--- config.mk ---
export PLATFORM = asap7
export DESIGN_NAME = lenet_layer_scheduler_flat
export DESIGN_NICKNAME = d
export VERILOG_FILES = /design/src/rtl/lenet_layer_scheduler_if.sv /design/src/rtl/lenet_layer_scheduler.sv /design/src/flat_wrapper.sv
export SDC_FILE = /design/constraint.sdc
export NUM_CORES = 1
export LEC_CHECK = 0
export BUFFER_PORTS_ARGS = -buffer_cell BUFx2_ASAP7_75t_R
export CORE_MARGIN = 1
export CORE_UTILIZATION = 65
export CORNER = BC
export DETAILED_ROUTE_END_ITERATION = 12
export PLACE_DENSITY = 0.92
export SYNTH_ARGS = -nofsm -noshare
export SYNTH_HDL_FRONTEND = slang
export SYNTH_SLANG_ARGS = --single-unit
--- constraint.sdc ---
# times in ps, capacitances in fF
create_clock -name clk -period 731 [get_ports clk]
set_clock_uncertainty 20 [all_clocks]
set_input_delay 146.2 -clock clk [delete_from_list [all_inputs] [get_ports clk]]
set_output_delay 146.2 -clock clk [all_outputs]
set_load 1 [all_outputs]
--- src/rtl/lenet_layer_scheduler_if.sv ---
// ---------------------------------------------------------------------------
// lenet_layer_scheduler_if
//
// Purpose: bundles the control/status signals of the LeNet layer scheduler.
//
// Signals:
//   inference_start   level run request (rising edge starts a run)
//   weight_ready      weights for the network are loaded
//   adc_tvalid        one result beat from the photonic path
//   slack_cycles[15:0] photonic settling wait per layer (0 behaves as 1)
//   layer[2:0]        active layer 0..3
//   state_changed     one-cycle pulse on entry into a new layer
//   integration_start one-cycle pulse when a layer starts integrating
//   reset_all         one-cycle pulse when a run is torn down
//   busy              scheduler is inside a run
//   done              all three layers completed
//   timeout_err       sticky watchdog flag
//   latency_count[31:0] cycles from start to done
//
// Modports:
//   master  - the controller/host side driving requests
//   slave   - the scheduler side
// ---------------------------------------------------------------------------
interface lenet_layer_scheduler_if;
    logic        inference_start;
    logic        weight_ready;
    logic        adc_tvalid;
    logic [15:0] slack_cycles;
    logic [2:0]  layer;
    logic        state_changed;
    logic        integration_start;
    logic        reset_all;
    logic        busy;
    logic        done;
    logic        timeout_err;
    logic [31:0] latency_count;

    modport master (
        output inference_start,
        output weight_ready,
        output adc_tvalid,
        output slack_cycles,
        input  layer,
        input  state_changed,
        input  integration_start,
        input  reset_all,
        input  busy,
        input  done,
        input  timeout_err,
        input  latency_count
    );

    modport slave (
        input  inference_start,
        input  weight_ready,
        input  adc_tvalid,
        input  slack_cycles,
        output layer,
        output state_changed,
        output integration_start,
        output reset_all,
        output busy,
        output done,
        output timeout_err,
        output latency_count
    );
endinterface

--- src/rtl/lenet_layer_scheduler.sv ---
// ---------------------------------------------------------------------------
// lenet_layer_scheduler
//
// Purpose: sequences a three-layer LeNet inference on the photonic engine.
//   IDLE -> WAIT_WEIGHT -> (SLACK -> RUN) x3 -> DONE -> IDLE
//   Each layer waits max(slack_cycles,1) settling cycles, then counts ADC
//   result beats until the layer's beat total is reached.
//
// Ports:
//   clk    single clock
//   rst_n  asynchronous active-low reset
//   bus    lenet_layer_scheduler_if.slave (see interface header)
//
// Parameters:
//   LAYER_1_ALL_CYCLE / LAYER_2_ALL_CYCLE / LAYER_3_ALL_CYCLE
//          ADC beats that close layers 1..3
//   TIMEOUT_CYCLES  consecutive beat-free RUN cycles before the watchdog trips
//
// Build option:
//   LENET_SCHED_WATCHDOG_EN  when defined, a RUN-state watchdog aborts the run
//                            and sets the sticky timeout_err flag; when not
//                            defined, timeout_err is tied low and RUN waits
//                            indefinitely.
// ---------------------------------------------------------------------------
module lenet_layer_scheduler #(
    parameter int LAYER_1_ALL_CYCLE = 14700,
    parameter int LAYER_2_ALL_CYCLE = 1900,
    parameter int LAYER_3_ALL_CYCLE = 70,
    parameter int TIMEOUT_CYCLES    = 4096
) (
    input  logic                    clk,
    input  logic                    rst_n,
    lenet_layer_scheduler_if.slave  bus
);

    typedef enum logic [2:0] {
        ST_IDLE,
        ST_WAIT_WEIGHT,
        ST_SLACK,
        ST_RUN,
        ST_DONE
    } state_t;

    localparam logic [15:0] LAYER_LIMIT [3] = '{
        16'(LAYER_1_ALL_CYCLE),
        16'(LAYER_2_ALL_CYCLE),
        16'(LAYER_3_ALL_CYCLE)
    };

    // Elaboration-time sanity check on the configuration.
    generate
        if (LAYER_1_ALL_CYCLE < 1 || LAYER_2_ALL_CYCLE < 1 ||
            LAYER_3_ALL_CYCLE < 1 || TIMEOUT_CYCLES < 1) begin : g_bad_cfg
            $error("lenet_layer_scheduler: beat totals and timeout must be >= 1");
        end
    endgenerate

    state_t      state_reg;
    logic        start_d_reg;
    logic [2:0]  layer_reg;
    logic        state_changed_reg;
    logic        integration_start_reg;
    logic        reset_all_reg;
    logic        busy_reg;
    logic        done_reg;
    logic [31:0] latency_reg;
    logic [15:0] slack_cnt_reg;
    logic [15:0] beat_cnt_reg;

    logic        start_edge;
    logic [15:0] slack_target;
    logic        slack_last;
    logic [15:0] beat_next;
    logic [2:0]  layer_hit;
    logic        layer_end;
    logic [31:0] latency_next;
    logic        teardown;

`ifdef LENET_SCHED_WATCHDOG_EN
    localparam int WD_W = $clog2(TIMEOUT_CYCLES + 1);
    logic [WD_W-1:0] idle_cnt_reg;
    logic            timeout_err_reg;
    logic            wd_expire;

    // Trips on the cycle that would make the idle run TIMEOUT_CYCLES long.
    assign wd_expire = (state_reg == ST_RUN) && !bus.adc_tvalid &&
                       (idle_cnt_reg == WD_W'(TIMEOUT_CYCLES - 1));
    assign teardown  = !bus.inference_start || wd_expire;
    assign bus.timeout_err = timeout_err_reg;
`else
    assign teardown  = !bus.inference_start;
    assign bus.timeout_err = 1'b0;
`endif

    // A start needs an observed 0 followed by 1.
    assign start_edge   = bus.inference_start && !start_d_reg;
    assign slack_target = (bus.slack_cycles == 16'd0) ? 16'd1 : bus.slack_cycles;
    assign slack_last   = (slack_cnt_reg == slack_target - 16'd1);
    assign beat_next    = beat_cnt_reg + 16'd1;
    assign latency_next = (latency_reg == 32'hFFFF_FFFF) ? latency_reg
                                                         : latency_reg + 32'd1;

    // One comparator per layer; only the active layer's can fire.
    generate
        for (genvar gi = 0; gi < 3; gi++) begin : g_layer_hit
            assign layer_hit[gi] = (layer_reg == 3'(gi + 1)) &&
                                   (beat_next == LAYER_LIMIT[gi]);
        end
    endgenerate
    assign layer_end = |layer_hit;

    always_ff @(posedge clk or negedge rst_n) begin
        if (!rst_n) begin
            state_reg             <= ST_IDLE;
            // Reset to 1 so a level held high across reset release is not
            // mistaken for a fresh start request.
            start_d_reg           <= 1'b1;
            layer_reg             <= 3'd0;
            state_changed_reg     <= 1'b0;
            integration_start_reg <= 1'b0;
            reset_all_reg         <= 1'b0;
            busy_reg              <= 1'b0;
            done_reg              <= 1'b0;
            latency_reg           <= 32'd0;
            slack_cnt_reg         <= 16'd0;
            beat_cnt_reg          <= 16'd0;
`ifdef LENET_SCHED_WATCHDOG_EN
            idle_cnt_reg          <= '0;
            timeout_err_reg       <= 1'b0;
`endif
        end else begin
            start_d_reg           <= bus.inference_start;
            state_changed_reg     <= 1'b0;
            integration_start_reg <= 1'b0;
            reset_all_reg         <= 1'b0;

            case (state_reg)
                ST_IDLE: begin
                    if (start_edge) begin
                        state_reg     <= ST_WAIT_WEIGHT;
                        busy_reg      <= 1'b1;
                        latency_reg   <= 32'd0;
                        slack_cnt_reg <= 16'd0;
                        beat_cnt_reg  <= 16'd0;
`ifdef LENET_SCHED_WATCHDOG_EN
                        idle_cnt_reg    <= '0;
                        timeout_err_reg <= 1'b0;
`endif
                    end
                end

                ST_WAIT_WEIGHT, ST_SLACK, ST_RUN: begin
                    if (teardown) begin
                        // Abort (or watchdog) beats any layer step or final
                        // beat landing on the same cycle.
                        state_reg     <= ST_IDLE;
                        reset_all_reg <= 1'b1;
                        layer_reg     <= 3'd0;
                        busy_reg      <= 1'b0;
                        done_reg      <= 1'b0;
                        slack_cnt_reg <= 16'd0;
                        beat_cnt_reg  <= 16'd0;
`ifdef LENET_SCHED_WATCHDOG_EN
                        idle_cnt_reg  <= '0;
                        if (bus.inference_start)
                            timeout_err_reg <= 1'b1;
`endif
                    end else begin
                        latency_reg <= latency_next;
                        case (state_reg)
                            ST_WAIT_WEIGHT: begin
                                if (bus.weight_ready) begin
                                    layer_reg         <= 3'd1;
                                    state_changed_reg <= 1'b1;
                                    slack_cnt_reg     <= 16'd0;
                                    state_reg         <= ST_SLACK;
                                end
                            end
                            ST_SLACK: begin
                                // adc_tvalid is deliberately ignored here.
                                if (slack_last) begin
                                    integration_start_reg <= 1'b1;
                                    beat_cnt_reg          <= 16'd0;
                                    state_reg             <= ST_RUN;
`ifdef LENET_SCHED_WATCHDOG_EN
                                    idle_cnt_reg          <= '0;
`endif
                                end else begin
                                    slack_cnt_reg <= slack_cnt_reg + 16'd1;
                                end
                            end
                            default: begin // ST_RUN
                                if (bus.adc_tvalid) begin
`ifdef LENET_SCHED_WATCHDOG_EN
                                    idle_cnt_reg <= '0;
`endif
                                    if (layer_end) begin
                                        beat_cnt_reg <= 16'd0;
                                        if (layer_reg == 3'd3) begin
                                            state_reg <= ST_DONE;
                                            done_reg  <= 1'b1;
                                            busy_reg  <= 1'b0;
                                        end else begin
                                            layer_reg         <= layer_reg + 3'd1;
                                            state_changed_reg <= 1'b1;
                                            slack_cnt_reg     <= 16'd0;
                                            state_reg         <= ST_SLACK;
                                        end
                                    end else begin
                                        beat_cnt_reg <= beat_next;
                                    end
                                end
`ifdef LENET_SCHED_WATCHDOG_EN
                                else begin
                                    idle_cnt_reg <= idle_cnt_reg + 1'b1;
                                end
`endif
                            end
                        endcase
                    end
                end

                ST_DONE: begin
                    layer_reg <= 3'd3;
                    if (!bus.inference_start) begin
                        state_reg     <= ST_IDLE;
                        reset_all_reg <= 1'b1;
                        layer_reg     <= 3'd0;
                        done_reg      <= 1'b0;
                    end
                end

                default: begin
                    state_reg <= ST_IDLE;
                    busy_reg  <= 1'b0;
                    done_reg  <= 1'b0;
                    layer_reg <= 3'd0;
                end
            endcase
        end
    end

    assign bus.layer             = layer_reg;
    assign bus.state_changed     = state_changed_reg;
    assign bus.integration_start = integration_start_reg;
    assign bus.reset_all         = reset_all_reg;
    assign bus.busy              = busy_reg;
    assign bus.done              = done_reg;
    assign bus.latency_count     = latency_reg;

endmodule

--- src/flat_wrapper.sv ---
// flat-port wrapper written by rule: the top's interface ports become plain ports
module lenet_layer_scheduler_flat 
#(
    parameter int LAYER_1_ALL_CYCLE = 14700,
    parameter int LAYER_2_ALL_CYCLE = 1900,
    parameter int LAYER_3_ALL_CYCLE = 70,
    parameter int TIMEOUT_CYCLES    = 4096
)
  (clk, rst_n, bus_inference_start, bus_weight_ready, bus_adc_tvalid, bus_slack_cycles, bus_layer, bus_state_changed, bus_integration_start, bus_reset_all, bus_busy, bus_done, bus_timeout_err, bus_latency_count);
  lenet_layer_scheduler_if bus_i ();
  input  logic clk;
  input  logic rst_n;
  input wire logic [$bits(bus_i.inference_start)-1:0] bus_inference_start;
  input wire logic [$bits(bus_i.weight_ready)-1:0] bus_weight_ready;
  input wire logic [$bits(bus_i.adc_tvalid)-1:0] bus_adc_tvalid;
  input wire logic [$bits(bus_i.slack_cycles)-1:0] bus_slack_cycles;
  output wire logic [$bits(bus_i.layer)-1:0] bus_layer;
  output wire logic [$bits(bus_i.state_changed)-1:0] bus_state_changed;
  output wire logic [$bits(bus_i.integration_start)-1:0] bus_integration_start;
  output wire logic [$bits(bus_i.reset_all)-1:0] bus_reset_all;
  output wire logic [$bits(bus_i.busy)-1:0] bus_busy;
  output wire logic [$bits(bus_i.done)-1:0] bus_done;
  output wire logic [$bits(bus_i.timeout_err)-1:0] bus_timeout_err;
  output wire logic [$bits(bus_i.latency_count)-1:0] bus_latency_count;
  assign bus_i.inference_start = bus_inference_start;
  assign bus_i.weight_ready = bus_weight_ready;
  assign bus_i.adc_tvalid = bus_adc_tvalid;
  assign bus_i.slack_cycles = bus_slack_cycles;
  assign bus_layer = bus_i.layer;
  assign bus_state_changed = bus_i.state_changed;
  assign bus_integration_start = bus_i.integration_start;
  assign bus_reset_all = bus_i.reset_all;
  assign bus_busy = bus_i.busy;
  assign bus_done = bus_i.done;
  assign bus_timeout_err = bus_i.timeout_err;
  assign bus_latency_count = bus_i.latency_count;
  lenet_layer_scheduler #(.LAYER_1_ALL_CYCLE(LAYER_1_ALL_CYCLE), .LAYER_2_ALL_CYCLE(LAYER_2_ALL_CYCLE), .LAYER_3_ALL_CYCLE(LAYER_3_ALL_CYCLE), .TIMEOUT_CYCLES(TIMEOUT_CYCLES)) u_core (.clk(clk), .rst_n(rst_n), .bus(bus_i));
endmodule
==> impl_metrics.csv, run 1 <==
group,metric,value,unit
critical_path,critPathKind,"input port to register",
timing,finalSetupViolations,0,
die,die_w,13.5,um
synthesis,synth-compound-area-share,22.3,%
timing,whs,26.0,ps
clock_network,cts_repair_resize_count,0,
outcome,outcome,"finished, final reports clean",
placed_design,portBuffers,60,
final_layout,layout.cells.most_common,"INVx1",
clock_network,root_buffer,"BUFx4",
timing,period_needed,446,ps
power_and_ir_drop,power.density,6370,nW/um^2
placed_design,numPlacedInstances,834,
critical_path,critPathMaxFanout,17,
placed_design,place.gp.congestion,0.530,
clock_network,cts_inserted_buffers,9,
grt,grtUsageTotal,11.5,%
critical_path,reg2reg_to,"u_core.beat_cnt_reg[13]",
power_and_ir_drop,ir_drop,0.00239,V
drt,ant_nets,0,
timing,hold_viol_final,0,
final_layout,final_cells,850,
job,drv_cap,0,
synthesis,synth_async_sr_flop_share,100,%
synthesis,ys.warnings.count,1,
final_layout,fillers,640,
drt,firstDrtPassIters,4,
die,start_util,66.2,%
synthesis,syn_inst,657,
placed_design,hpwl,1.24,mm
timing,maxSlewViolCount,0,
critical_path,worstSetupEndpointType,"register",
drt,drt_wl_total,1.70,mm
synthesis,synthXorXnorAreaFrac,6.19,%
drt,via_count,6619,
timing,final.setup.tns,0,ps
critical_path,start_kind,"input port",
synthesis,syn_avg_cell_area,0.130,um^2
drt,wl_m2,567,um
clock_network,clkTransAtPathRegs,20,ps
critical_path,reg2regPathDepth,8,
die,core_area,129,um^2
final_layout,nNetsFinal,782,
grt,grt_max_degree,57,
clock_network,htreeDepth,3,
hold_path,min_from,"u_core.slack_cnt_reg[15]",
synthesis,yosysSeqAreaShare,33.7,%
timing,fmax,2.24,GHz
die,rows,42,
clock_network,clock_sinks,76,
final_layout,largest_register_ffs,32,
synthesis,mappedNetlistArea,85.5,um^2
drt,drtIter0Drc,189,
drt,route.m3.wl,899,um
synthesis,synth_simple_gate_area_share,28.9,%
timing,slew_headroom,50.4,%
hold_path,hold_class,"register to register",
timing,rsz0062_at_grt,"false",
synthesis,ys.flop_type,"DFFASRHQNx1",
synthesis,ys_ff_latch,76,
die,die_y,13.5,um
grt,grt_pass1_vias,5944,
critical_path,critPathRequiredTime,743,ps
power_and_ir_drop,p_leak,0.0465,uW
final_layout,antenna-diode-count,0,
clock_network,cts_tree,"built",
timing,fin_crit_sh,61.0,%
die,die-area,181,um^2
synthesis,synthAdderAreaFrac,0,%
drt,routedWlPerCell,1.99,um
timing,tightest_slew,159,ps
synthesis,synth_comb_area_leader,"simple AND/OR/NAND/NOR gates",
critical_path,arrival,458,ps
final_layout,mostFrequentLayoutCells,"INVx1 (88), DFFASRHQNx1 (76), TIEHIx1 (76), BUFx2 (61), OR3x1 (57)",
final_layout,drive_gt1_share,30.0,%
clock_network,cts_hold_buf,0,
hold_path,min_to,"u_core.slack_cnt_reg[15]",
die,ios,62,
clock_network,cts_buffer_depth,2,
final_layout,area_growth,9.55,%
critical_path,ff2ff_setup_slack,315,ps
clock_network,clkLatencyLatePin,49,ps
critical_path,r2r-start,"u_core.beat_cnt_reg[6]",
synthesis,yosysUniqueCellTypes,39,
clock_network,cts_setup_buffers,0,
drt,viasPerCell,7.79,
hold_path,hold_depth,1,
drt,wl_m4,189,um
grt,overflow,0,
drt,remaining_drc_errors,0,
grt,grt_pass1_wl,2.76,mm
## cell usage after synthesis, drive strengths merged, types with 22 or more instances
library cell | number | area [um^2]
INV | 88 | 3.85
XNOR2 | 27 | 4.33
OA211 | 27 | 3.15
AND3 | 35 | 3.06
NOR2 | 26 | 2.27
OAI21 | 26 | 3.03
OA21 | 33 | 3.37
BUF | 43 | 3.62
NAND2 | 38 | 3.38
OR4 | 22 | 2.27
OR3 | 58 | 5.09
DFFASRHQN | 76 | 28.8
## per-layer routing
metal  part of all wire (%)  global-route usage [%]
M3                       53                    24.3
M7                        0                       0
M6                        0                       0
M4                       11                    2.32
M5                      2.2                    2.89
M2                       33                    26.5
## cell type report
class                   instances  area, um^2  share of cell area (%)
clock buffers                  11        1.17                    1.25
clock inverters                 5       0.423                   0.452
inverters                      88        3.85                    4.11
multi-input cells             448        49.1                    52.5
flip-flops and latches         76        28.8                    30.8
well taps                      84        2.45                    2.62
tie cells                      77        3.37                    3.60
repair buffers                 61        4.46                    4.76
## kinds of logic (layout without fill, tap and decap cells)
family          Yosys count  in the layout
simple gates            261            261
other cells               2             77
compound gates          154            154
flops                    76             76
xor+xnor                 33             33
buf+inv                 131            165
## worst max path at each step
stage,to,slack (ps),cells past startpoint,start
2_1_floorplan,u_core.slack_cnt_reg[10],283,10,bus_slack_cycles[5]
3_3_place_gp,u_core.slack_cnt_reg[4],248,9,bus_slack_cycles[3]
3_5_place_dp,u_core.slack_cnt_reg[13],242,9,bus_slack_cycles[3]
4_1_cts,u_core.slack_cnt_reg[10],291,9,bus_slack_cycles[3]
5_1_grt,u_core.slack_cnt_reg[2],282,9,bus_slack_cycles[3]
6_report,u_core.slack_cnt_reg[14],285,9,bus_slack_cycles[3]
## report_power, final
part	leakage, uW	switching [uW]	internal [uW]	total [uW]
clock	0.00119	59.3	41.6	101
sequential	0.00778	40.0	138	178
combinational	0.0375	151	166	317
total	0.0465	250	346	596
## metrics by stage
stage	instance area (um^2)	util [%]	worst slack [ps]	total power, uW
final	93.6	72.5	285	596
after global routing	93.6	72.5	282	616
after CTS	93.6	72.5	291	595
after detailed placement	92.1	71.2	242	496
after global placement	92.1	71.2	248	489
after floorplan	88.8	-	283	456
## worst max-delay path: stages
cell     delay, ps
BUFx2           16
OR4x1           51
OR4x1           41
OR5x1           33
OA211x2         26
OR5x1           39
OR4x2           49
OA211x2         40
OAI22x1         10
(Power assumes the default switching activity.)
==> run 2: changes to the inputs <==
CORE_UTILIZATION = 55   (was 65)
PLACE_DENSITY = 0.83   (was 0.92)
clock period = 365 ps   (was 731 ps; I/O delays follow)
==> run 2 against run 1 <==
Global-route usage is 1.3 points lower; register-to-register slack worse by 300 ps; sequential power is 92% higher; final area is 6.7% higher; worst hold slack worse by 18 ps; clock power is 140% higher.
==> impl_metrics.csv, run 2 (synthesis gave the netlist of run 1 again) <==
group,metric,value,unit
outcome,outcome,"finished, final reports clean",
die,die_y,14.5,um
grt,overflow,0,
die,rows,45,
placed_design,placed_area,97.4,um^2
drt,via_count,6767,
critical_path,reg2reg_to,"u_core.beat_cnt_reg[13]",
power_and_ir_drop,power.density,12700,nW/um^2
drt,firstDrtPassIters,4,
timing,tightest_slew,119,ps
final_layout,layout.cells.most_common,"INVx1",
power_and_ir_drop,p_leak,0.0539,uW
timing,hold_viol_final,0,
die,ios,62,
grt,grtUsageTotal,10.3,%
critical_path,crit_buf_inv,0,
clock_network,root_buffer,"BUFx4",
final_layout,area_growth,16.9,%
final_layout,nNetsFinal,838,
clock_network,cts_repair_resize_count,0,
grt,gr-usage-m2,23.8,%
power_and_ir_drop,p_sw_share,40.5,%
clock_network,cts_tree,"built",
timing,fin_crit_sh,95.4,%
timing,finalSetupViolations,0,
critical_path,worstSetupEndpointType,"register",
clock_network,cts_hold_buf,0,
critical_path,arrival,363,ps
timing,final.setup.tns,0,ps
drt,routedWlPerCell,1.91,um
final_layout,design_area,99.9,um^2
grt,grt_util_m4,1.90,%
drt,drt_wl_total,1.74,mm
power_and_ir_drop,p_int,752,uW
final_layout,final_cells,912,
placed_design,place.gp.congestion,0.611,
timing,period_needed,348,ps
hold_path,hold_class,"input port to register",
critical_path,crit_start,"u_core.beat_cnt_reg[0]",
power_and_ir_drop,p_sw,512,uW
timing,slew_headroom,62.7,%
timing,rsz0062_at_grt,"false",
final_layout,fillers,761,
clock_network,clkLatencyLatePin,49,ps
final_layout,antenna-diode-count,0,
critical_path,slowest_delay,53,ps
clock_network,cts_inserted_buffers,9,
grt,grt_pass1_vias,6322,
power_and_ir_drop,power.total,1260,uW
timing,maxSlewViolCount,0,
critical_path,critical_path.cell_chain,"OR3x1 > OR3x1 > OA211x2 > OA211x2 > OA31x2 > OR3x2 > OR5x1 > OAI21x1",
clock_network,cts_buffer_depth,2,
grt,grt_max_degree,35,
drt,viasPerCell,7.42,
die,core_area,151,um^2
timing,fmax,2.87,GHz
die,die_w,14.5,um
grt,top_usage_layer,"M2",
critical_path,critPathCapture,"u_core.beat_cnt_reg[13]",
die,start_util,56.6,%
grt,use_m3,21.2,%
clock_network,htreeDepth,3,
critical_path,reg2regPathDepth,8,
critical_path,critPathKind,"register to register",
drt,drtIter0Drc,237,
die,die-area,209,um^2
placed_design,hpwl,1.33,mm
power_and_ir_drop,ir_drop,0.00300,V
placed_design,portBuffers,60,
critical_path,critPathMaxFanout,15,
power_and_ir_drop,p_comb_share,53.4,%
final_layout,drive_gt1_share,34.9,%
critical_path,critPathSlowestCell,"DFFASRHQNx1",
clock_network,clkTransAtPathRegs,20,ps
power_and_ir_drop,p_clk_share,19.5,%
critical_path,ff2ff_setup_slack,17,ps
placed_design,numPlacedInstances,896,
critical_path,r2r-start,"u_core.beat_cnt_reg[0]",
final_layout,mostFrequentLayoutCells,"INVx1 (88), DFFASRHQNx1 (76), TIEHIx1 (76), BUFx2 (60), OR3x1 (57)",
final_layout,largest_register_ffs,32,
critical_path,cp.depth,8,
job,drv_cap,0,
drt,remaining_drc_errors,0,
power_and_ir_drop,seqPwrFrac,27.1,%
critical_path,critPathRequiredTime,380,ps
critical_path,start_kind,"register",
critical_path,critPathTopFamily,"simple AND/OR/NAND/NOR gates",
drt,ant_nets,0,
grt,grt_pass1_wl,2.87,mm
clock_network,clock_sinks,76,
clock_network,cts_setup_buffers,0,
==> run 2: cell count changes in the layout (fill, tap and decap cells not counted), sizes merged <==
| cell | delta |
|---|---|
| CKINVDC | +2 |
| BUF | +57 |
| INV | -3 |
==> run 2: final cells by class <==
class,count,area [um^2],area share [%]
Multi-Input combinational cell,448,49.3,49.3
Sequential cell,76,28.8,28.8
Timing Repair Buffer,117,9.54,9.55
Inverter,88,3.85,3.85
Tie cell,77,3.37,3.37
Tap cell,90,2.62,2.63
Clock buffer,12,1.62,1.62
Clock inverter,4,0.831,0.832
==> run 2: per-layer routing <==
metal,up-vias,share of wire (%),routed length (um)
M1,2547,-,-
M2,3706,35,601
M3,461,52,907
M4,53,11,184
M5,0,2.7,47
M6,0,0,0
M7,-,0,0
==> run 2: power groups by stage <==
stage	logic, uW	registers, uW	clock network [uW]
6_report	675	342	247
5_1_grt	703	347	259
4_1_cts	673	342	248
3_5_place_dp	671	349	0
3_3_place_gp	660	346	0
2_1_floorplan	586	327	0
==> run 2: how the worst min path moves through the flow <==
stage / startpoint / endpoint / cells after the start
after floorplan: u_core.beat_cnt_reg[13] / u_core.beat_cnt_reg[13] / 1
after global placement: u_core.beat_cnt_reg[13] / u_core.beat_cnt_reg[13] / 1
after detailed placement: u_core.beat_cnt_reg[13] / u_core.beat_cnt_reg[13] / 1
after CTS: bus_inference_start / u_core.start_d_reg / 1
after global routing: bus_inference_start / u_core.start_d_reg / 1
final: bus_inference_start / u_core.start_d_reg / 1
==> run 2: stage by stage <==
step	util [%]	hold WS [ps]	setup WS [ps]
finish	66.2	8.10	16.6
global route	66.2	5.73	9.78
CTS	66.2	7.29	20.4
detailed placement	64.6	24.8	-11.6
global placement	64.6	24.6	-8.39
floorplan	-	22.3	1.01
==> run 3: changes to the inputs <==
ABC_CLOCK_PERIOD_IN_PS = 365   (was default)
CELL_PAD_IN_SITES_DETAIL_PLACEMENT = 0   (was default)
CELL_PAD_IN_SITES_GLOBAL_PLACEMENT = 1   (was default)
CORE_UTILIZATION = 44   (was 55)
PLACE_DENSITY = 0.84   (was 0.83)
==> run 3 against run 2 <==
Via count is 0.86% lower; register-to-register slack better by 14 ps; routed wire length is 2.6% higher; worst hold slack gained 1.6 ps; combinational power is 1% higher; first-iteration DRC count fell by 4.6%; cell count up 1.5%.
==> impl_metrics.csv, run 3 (synthesis gave the netlist of run 1 again) <==
group,metric,value,unit
power_and_ir_drop,p_clk_share,17.3,%
placed_design,place_ws,-7.94,ps
power_and_ir_drop,p_sw_share,41.7,%
final_layout,antenna-diode-count,0,
hold_path,hold_depth,1,
final_layout,seq_area,28.8,um^2
drt,drt_wl_total,1.79,mm
critical_path,critPathKind,"register to register",
critical_path,reg2reg_to,"u_core.beat_cnt_reg[13]",
die,die_w,15.9,um
drt,firstDrtPassIters,3,
clock_network,cts_buffer_depth,2,
grt,use_m3,18.0,%
power_and_ir_drop,power.density,12400,nW/um^2
grt,grt_pass1_vias,6171,
critical_path,critPathSlowestCell,"OR3x2",
critical_path,critPathRequiredTime,380,ps
die,start_util,44.7,%
drt,routedWlPerCell,1.93,um
hold_path,min_to,"u_core.start_d_reg",
final_layout,largest_register_ffs,32,
power_and_ir_drop,p_sw,518,uW
timing,final.setup.tns,0,ps
critical_path,critPathTopFamily,"simple AND/OR/NAND/NOR gates",
final_layout,drive_gt1_share,35.1,%
critical_path,worstSetupEndpointType,"register",
power_and_ir_drop,seqPwrFrac,27.5,%
hold_path,hold_class,"input port to register",
grt,gr-usage-m2,19.8,%
critical_path,arrival,350,ps
grt,grt_util_m4,2.04,%
final_layout,mostFrequentLayoutCells,"INVx1 (88), DFFASRHQNx1 (76), TIEHIx1 (76), BUFx2 (60), OR3x1 (57)",
outcome,outcome,"finished, final reports clean",
clock_network,cts_inserted_buffers,9,
critical_path,start_kind,"register",
clock_network,cts_repair_resize_count,0,
critical_path,reg2regPathDepth,8,
power_and_ir_drop,p_leak,0.0538,uW
critical_path,critPathMaxFanout,15,
placed_design,placed_area,98.1,um^2
power_and_ir_drop,p_int,723,uW
drt,viasPerCell,7.25,
clock_network,cts_hold_buf,0,
timing,slew_headroom,61.1,%
clock_network,clkTransAtPathRegs,19,ps
drt,drtIter0Drc,226,
drt,via_count,6709,
placed_design,portBuffers,60,
grt,overflow,0,
timing,tightest_slew,124,ps
final_layout,area_growth,17.0,%
job,drv_cap,0,
hold_path,min_from,"bus_inference_start",
power_and_ir_drop,power.total,1240,uW
placed_design,hpwl,1.35,mm
drt,remaining_drc_errors,0,
power_and_ir_drop,p_comb_share,55.1,%
power_and_ir_drop,ir_drop,0.00356,V
timing,fin_ws,30.4,ps
final_layout,design_area,100,um^2
clock_network,cts_setup_buffers,0,
clock_network,root_buffer,"BUFx4",
final_layout,nNetsFinal,840,
critical_path,ff2ff_setup_slack,30,ps
die,core_area,191,um^2
grt,grtUsageTotal,8.57,%
grt,grt_pass1_wl,2.87,mm
clock_network,cts_tree,"built",
timing,finalSetupViolations,0,
grt,grt_max_degree,34,
timing,maxSlewViolCount,0,
drt,ant_nets,0,
placed_design,place.gp.congestion,0.540,
timing,period_needed,335,ps
die,die_y,15.9,um
die,ios,62,
die,die-area,254,um^2
timing,rsz0062_at_grt,"false",
final_layout,layout.cells.most_common,"INVx1",
clock_network,clock_sinks,76,
final_layout,multi_input_area,49.3,um^2
grt,top_usage_layer,"M2",
placed_design,numPlacedInstances,910,
die,rows,51,
critical_path,critical_path.cell_chain,"OR5x1 > OR3x1 > OA211x2 > OA211x2 > OA31x2 > OR3x2 > OR5x1 > OAI21x1",
clock_network,htreeDepth,3,
clock_network,clkLatencyLatePin,49,ps
critical_path,crit_buf_inv,0,
critical_path,r2r-start,"u_core.beat_cnt_reg[7]",
final_layout,final_cells,926,
timing,fin_crit_sh,91.7,%
critical_path,slowest_delay,49,ps
timing,fmax,2.99,GHz
final_layout,fillers,1026,
timing,hold_viol_final,0,
[run 3: cell count changes in the layout (fill, tap and decap cells not counted)]
cell          change
INVx4             -1
INVx5             +1
BUFx6f            +2
CKINVDCx5p33      -1
INVx3             +3
BUFx12            -2
[run 3: metal layers]
| metal | part of all wire [%] | wire [um] | vias to the layer above |
|---|---|---|---|
| M1 | - | - | 2551 |
| M2 | 38 | 679 | 3720 |
| M5 | 1.7 | 31 | 0 |
| M7 | 0 | 0 | - |
| M6 | 0 | 0 | 0 |
| M4 | 8.9 | 159 | 42 |
| M3 | 51 | 916 | 396 |
[run 3: final cells by class]
cell class | instances | share of cell area (%)
tap | 102 | 2.98
tie | 77 | 3.37
sequential | 76 | 28.8
clock inverter | 6 | 0.744
timing repair buffer | 119 | 9.83
multi-input combinational | 448 | 49.3
clock buffer | 10 | 1.15
inverter | 88 | 3.85
[run 3: worst max-delay path by stage]
stage | from | endpoint | slack (ps) | cells after the start
after floorplan | bus_slack_cycles[7] | u_core.slack_cnt_reg[14] | 1 | 9
after global placement | bus_slack_cycles[5] | u_core.slack_cnt_reg[14] | -6 | 10
after detailed placement | bus_slack_cycles[5] | u_core.slack_cnt_reg[5] | -8 | 10
after CTS | u_core.beat_cnt_reg[7] | u_core.beat_cnt_reg[13] | 32 | 8
after global routing | u_core.beat_cnt_reg[7] | u_core.beat_cnt_reg[13] | 25 | 8
final | u_core.beat_cnt_reg[7] | u_core.beat_cnt_reg[13] | 30 | 8
[run 3: power groups by stage]
stage,logic [uW],registers [uW],clock network [uW]
after CTS,683,342,217
after floorplan,586,327,0
after detailed placement,681,349,0
after global routing,710,346,227
after global placement,672,347,0
final,684,342,215
[run 3: through the flow]
step | hold WS [ps] | utilization [%]
2_1_floorplan | 22.3 | -
3_3_place_gp | 23.8 | 51.3
3_5_place_dp | 24.6 | 51.3
4_1_cts | 7.05 | 52.3
5_1_grt | 6.33 | 52.3
6_report | 9.67 | 52.3
